<file path="src/rtl/prio_req_dispatcher_if.sv">
// Handshake/bus bundle for prio_req_dispatcher.
//   req_in, mask       : request lines and per-line dispatch enable (driven by master)
//   out_valid, out_idx : offered grant index (driven by slave / dispatcher)
//   out_ready          : downstream accept (driven by master)
//   pending, overflow  : status outputs of the dispatcher
interface prio_req_dispatcher_if #(
  parameter int N_REQ = 8,
  parameter int IDX_W = 3
);
  logic [N_REQ-1:0] req_in;
  logic [N_REQ-1:0] mask;
  logic             out_valid;
  logic             out_ready;
  logic [IDX_W-1:0] out_idx;
  logic [N_REQ-1:0] pending;
  logic             overflow;

  modport master (
    output req_in, mask, out_ready,
    input  out_valid, out_idx, pending, overflow
  );

  modport slave (
    input  req_in, mask, out_ready,
    output out_valid, out_idx, pending, overflow
  );
endinterface

</file>
<file path="src/rtl/prio_req_dispatcher.sv">
// prio_req_dispatcher: captures request events into a sticky pending register
// and offers the highest-numbered pending & enabled index over valid/ready.
// Ports:
//   clk, rst : clock, asynchronous active-high reset
//   bus      : prio_req_dispatcher_if.slave (req_in, mask, out_ready in;
//              out_valid, out_idx, pending, overflow out)

// Per-line capture: edge/level detect, sticky pending bit, overflow term.
module prio_req_lane #(
  parameter bit EDGE_MODE = 1'b1
) (
  input  logic clk,
  input  logic rst,
  input  logic armed,
  input  logic req,
  input  logic clr,
  output logic pend,
  output logic ovf
);
  logic req_q;
  logic set;

  // Until armed, lines already high when reset is released are not events.
  assign set = EDGE_MODE ? (req & ~req_q & armed) : req;
  assign ovf = EDGE_MODE ? (set & pend & ~clr) : 1'b0;

  always_ff @(posedge clk or posedge rst) begin
    if (rst) begin
      req_q <= 1'b0;
      pend  <= 1'b0;
    end else begin
      req_q <= req;
      pend  <= (pend & ~clr) | set;  // set wins: bit re-arms
    end
  end
endmodule

module prio_req_dispatcher #(
  parameter int N_REQ     = 8,
  parameter int IDX_W     = 3,
  parameter bit EDGE_MODE = 1'b1
) (
  input  logic                clk,
  input  logic                rst,
  prio_req_dispatcher_if.slave bus
);
  typedef enum logic {IDLE, OFFER} state_t;

  state_t           state;
  logic             armed;
  logic             hs;
  logic [N_REQ-1:0] clr;
  logic [N_REQ-1:0] pend_w;
  logic [N_REQ-1:0] ovf_w;
  logic [N_REQ-1:0] pm;
  logic [IDX_W-1:0] hi_idx;

  assign hs = bus.out_valid & bus.out_ready;
  assign pm = pend_w & bus.mask;
  assign bus.pending = pend_w;

  generate
    for (genvar g = 0; g < N_REQ; g++) begin : g_lane
      assign clr[g] = hs && (bus.out_idx == IDX_W'(g));
      prio_req_lane #(.EDGE_MODE(EDGE_MODE)) u_lane (
        .clk   (clk),
        .rst   (rst),
        .armed (armed),
        .req   (bus.req_in[g]),
        .clr   (clr[g]),
        .pend  (pend_w[g]),
        .ovf   (ovf_w[g])
      );
    end
  endgenerate

  // Highest set index wins: later iterations overwrite lower ones.
  always_comb begin
    hi_idx = '0;
    for (int i = 0; i < N_REQ; i++)
      if (pm[i]) hi_idx = IDX_W'(i);
  end

  always_ff @(posedge clk or posedge rst) begin
    if (rst) begin
      armed        <= 1'b0;
      bus.overflow <= 1'b0;
    end else begin
      armed        <= 1'b1;
      bus.overflow <= EDGE_MODE ? |ovf_w : 1'b0;
    end
  end

  // Offer is latched and held until accepted; no preemption in OFFER.
  always_ff @(posedge clk or posedge rst) begin
    if (rst) begin
      state         <= IDLE;
      bus.out_valid <= 1'b0;
      bus.out_idx   <= '0;
    end else begin
      case (state)
        IDLE: if (|pm) begin
          bus.out_idx   <= hi_idx;
          bus.out_valid <= 1'b1;
          state         <= OFFER;
        end
        OFFER: if (bus.out_ready) begin
          bus.out_valid <= 1'b0;
          state         <= IDLE;
        end
        default: begin
          bus.out_valid <= 1'b0;
          state         <= IDLE;
        end
      endcase
    end
  end
endmodule

</file>
<file path="src/flat_wrapper.sv">
// flat-port wrapper written by rule: the top's interface ports become plain ports
module prio_req_dispatcher_flat 
#(
  parameter int N_REQ     = 8,
  parameter int IDX_W     = 3,
  parameter bit EDGE_MODE = 1'b1
)
  (clk, rst, bus_req_in, bus_mask, bus_out_ready, bus_out_valid, bus_out_idx, bus_pending, bus_overflow);
  prio_req_dispatcher_if #(.N_REQ(N_REQ), .IDX_W(IDX_W)) bus_i ();
  input  logic clk;
  input  logic rst;
  input wire logic [$bits(bus_i.req_in)-1:0] bus_req_in;
  input wire logic [$bits(bus_i.mask)-1:0] bus_mask;
  input wire logic [$bits(bus_i.out_ready)-1:0] bus_out_ready;
  output wire logic [$bits(bus_i.out_valid)-1:0] bus_out_valid;
  output wire logic [$bits(bus_i.out_idx)-1:0] bus_out_idx;
  output wire logic [$bits(bus_i.pending)-1:0] bus_pending;
  output wire logic [$bits(bus_i.overflow)-1:0] bus_overflow;
  assign bus_i.req_in = bus_req_in;
  assign bus_i.mask = bus_mask;
  assign bus_i.out_ready = bus_out_ready;
  assign bus_out_valid = bus_i.out_valid;
  assign bus_out_idx = bus_i.out_idx;
  assign bus_pending = bus_i.pending;
  assign bus_overflow = bus_i.overflow;
  prio_req_dispatcher #(.N_REQ(N_REQ), .IDX_W(IDX_W), .EDGE_MODE(EDGE_MODE)) u_core (.clk(clk), .rst(rst), .bus(bus_i));
endmodule
</file>
<file path="config.mk">
export PLATFORM = ihp-sg13g2
export DESIGN_NAME = prio_req_dispatcher_flat
export DESIGN_NICKNAME = d
export VERILOG_FILES = /design/src/rtl/prio_req_dispatcher_if.sv /design/src/rtl/prio_req_dispatcher.sv /design/src/flat_wrapper.sv
export SDC_FILE = /design/constraint.sdc
export NUM_CORES = 1
export LEC_CHECK = 0
export ABC_CLOCK_PERIOD_IN_PS = 1100
export BUFFER_PORTS_ARGS = -buffer_cell sg13g2_buf_1
export CAP_MARGIN = 15
export CORE_MARGIN = 25
export CORE_UTILIZATION = 43
export CTS_CLUSTER_DIAMETER = 30
export DETAILED_ROUTE_END_ITERATION = 7
export HOLD_SLACK_MARGIN = 0.02
export MAX_ROUTING_LAYER = Metal4
export PLACE_DENSITY = 0.78
export SKIP_LAST_GASP = 1
export SYNTH_ARGS = -nofsm -noshare
export SYNTH_HDL_FRONTEND = slang
export SYNTH_SLANG_ARGS = --single-unit
</file>
<file path="constraint.sdc">
create_clock -name clk -period 1.1 [get_ports clk]
set_input_delay 0.22 -clock clk [delete_from_list [all_inputs] [get_ports clk]]
set_output_delay 0.22 -clock clk [all_outputs]
set_load 0.05 [all_outputs]
</file>
==> metrics <==
Clk pwr share 9.5%; Placer Congestion 0.689; clock latency on the worst-skew pair 0.20 ns; Nets 174; hold_sp bus_req_in[0]; CTS Buf Count 5; crit path DAT 1.08 ns; total core area 4380 um2; routed wire length 3970 um; Top Family by Delay on Critical Path simple AND/OR/NAND/NOR gates; Sw Pwr 971 uW; initial core utilization 46.2%; Max Slew Vio Count 0; H-tree depth 2; max-fanout violation count 0; slowest cell delay on critical path 0.26 ns; Die Y 119 um; status finished clean; Mapped Area 2020 um2; DP HPWL 3310 um; min-delay worst type input port to flip-flop; crit-path most repeated cell nand4_1; Syn Nets 140; peak supply drop 0.0125 V; PortBufs 31; Fmax 1010 MHz; worst r2r dst u_core.bus.overflow; gr ovfl total 0; Critical R2R Launch u_core.bus.out_valid; final hold vios 0; fin crit period 0.995 ns; register share of total power 58.1%; Clock Sinks 23; Max Root-Sink Buffers 2; Slew @ Worst Pin 0.251 ns; Buf/Inv on CP 0; post-route ant nets 0; Pre-antenna DRT Iters 4; crit path cell chain nor2b_2 -> nand4_1 -> a22oi_1 -> nand2b_1 -> nand4_1; Synth cell types 22; Core Rows 17; slowest CP cell dfrbpq_1; Tap Count 0; Top FF cell, synth dfrbpq_1; synthesis-stage register bit count 23; Placed Instances 148; first-pass GRT wire length 6230 um; Antenna Cells 0; WL/cell 25.8 um; GRT Util Overall 5.74%; largest net degree at the start of global routing 9; routed via count 927; DR iter-0 viols 57; power per cell area 1230 nW/um2; Residual DRC 0; Switching Share 35.6%; maxcap violations 0; CTS clk-pin slew, worst paths 0.07 ns; leading area contributor after synthesis dfrbpq_1; reg2reg path depth 5; final setup vio count 0; Max-slew headroom 90.0%; number of synthesis warnings 1; Die ar. 14100 um2; Logic pwr share 32.4%; reg2reg setup slack 0.11 ns; share of the synthesized area in the top cell type 55.7%; RSZ-0062 raised after global routing false; synthesis-to-layout area growth 9.68%; most frequent cells in the layout 35 x buf_1, 23 x dfrbpq_1, 14 x inv_1; Hold Path Cell Cnt 1; layout cell share with drive strength beyond 1 5.19%; Root Driver buf_2; Post-CTS Hold Buffers 0; vias in the first global route 979; Syn Inst Count 121; CP Capture Type flip-flop; type of origin of the critical path flip-flop; Final period util 90.5%; critical path type flip-flop to flip-flop; initial antenna violation count 0; leak pwr 0.145 uW; syn_area_per_cell 16.7 um2; clk_skew 0.00695 ns; Chip Width 119 um; io pins 32; Final Non-Filler Cells 154; sequential element share of the synthesized area 55.7%; P_int 1750 uW; Hold EP u_core.g_lane[0].u_lane.req_q; Post-CTS Setup Inserts 0; Vias/cell 6.02; ranking of synthesized cells by area dfrbpq_1 56%, a22oi_1 6.4%, o21ai_1 5.8%; Critical Path RT 1.19 ns; CP max FO 6; TritonCTS clock tree done; most common cell after layout, fill and taps aside buf_1; post-route setup TNS 0 ns
[worst max path at each step]
stage                          start                  end  slack (ns)  cells past startpoint
2_1_floorplan   u_core.bus.out_valid  u_core.bus.overflow        0.06                      5
3_3_place_gp           bus_out_ready  u_core.bus.overflow        0.11                      6
3_5_place_dp           bus_out_ready  u_core.bus.overflow        0.09                      6
4_1_cts        u_core.bus.out_idx[0]       bus_out_idx[0]        0.05                      2
5_1_grt         u_core.bus.out_valid  u_core.bus.overflow        0.03                      5
6_report        u_core.bus.out_valid  u_core.bus.overflow        0.11                      5
[logic make-up after synthesis]
group                  after synthesis  share of synthesized area (%)
DFF                                 23                           55.7
buffers and inverters               23                           9.77
AOI/OAI and AO/OA                   28                           13.8
and+or+nand+nor                     46                           20.4
other                                1                          0.359
[synthesized netlist by cell type, types with 2 or more instances]
cell      count
a21oi_1       2
a22oi_1      12
and2_1        5
buf_1         8
dfrbpq_1     23
inv_1        13
nand2_1      11
nand2b_1      2
nand3_1       6
nand3b_1      2
nand4_1       5
nor2_1        3
nor2b_1       7
o21ai_1      13
or2_1         2
[power by group through the flow]
stage	clock network, uW	logic (uW)	registers, uW
2_1_floorplan	0	643	1680
3_3_place_gp	0	866	1590
3_5_place_dp	0	885	1600
4_1_cts	270	891	1580
5_1_grt	303	958	1610
6_report	260	882	1580
[worst register-to-register path: stages, from the launching register on]
cell	delay [ns]
dfrbpq_1	0.26
nor2b_2	0.14
nand4_1	0.18
a22oi_1	0.12
nand2b_1	0.10
nand4_1	0.09
[routing by layer]
layer | share of wire [%] | track usage [%] | routed length, um
Metal2 | 47 | 9.52 | 1880
Metal3 | 51 | 7.24 | 2020
Metal4 | 1.7 | 0 | 67
Metal5 | 0 | - | 0
[layout make-up]
class / count / area (um2)
timing repair buffer: 37 / 272
clock buffer: 5 / 45.4
fill: 258 / 2160
clock inverter: 1 / 5.44
inverter: 13 / 70.8
tie: 1 / 7.26
multi-input combinational: 74 / 693
sequential: 23 / 1130
[state kept, by name (all words and copies together) (netlist names)]
signal / count
u_core.armed: 1
u_core.bus.out_idx: 3
u_core.g_lane.u_lane.pend: 8
u_core.bus.overflow: 1
u_core.state: 1
u_core.g_lane.u_lane.req_q: 8
u_core.bus.out_valid: 1
[per-stage QoR]
| stage | cell area, um2 | setup WS (ns) | hold slack, ns | utilization, % | power (uW) |
|---|---|---|---|---|---|
| after CTS | 2220 | 0.0489 | 0.0902 | 50.7 | 2740 |
| final | 2220 | 0.105 | 0.0993 | 50.7 | 2730 |
| after global placement | 2170 | 0.109 | 0.304 | 49.5 | 2460 |
| after floorplan | 2020 | 0.0612 | 0.252 | - | 2320 |
| after global routing | 2220 | 0.0275 | 0.0778 | 50.7 | 2870 |
| after detailed placement | 2170 | 0.0942 | 0.306 | 49.5 | 2480 |
[what timing repair did]
| item | CTS | global route |
|---|---|---|
| gates cloned | 0 | 0 |
| setup endpoints to repair | 1 | 1 |
| resized for setup | 1 | 1 |
No activity file was read; power rests on OpenSTA's default activity.
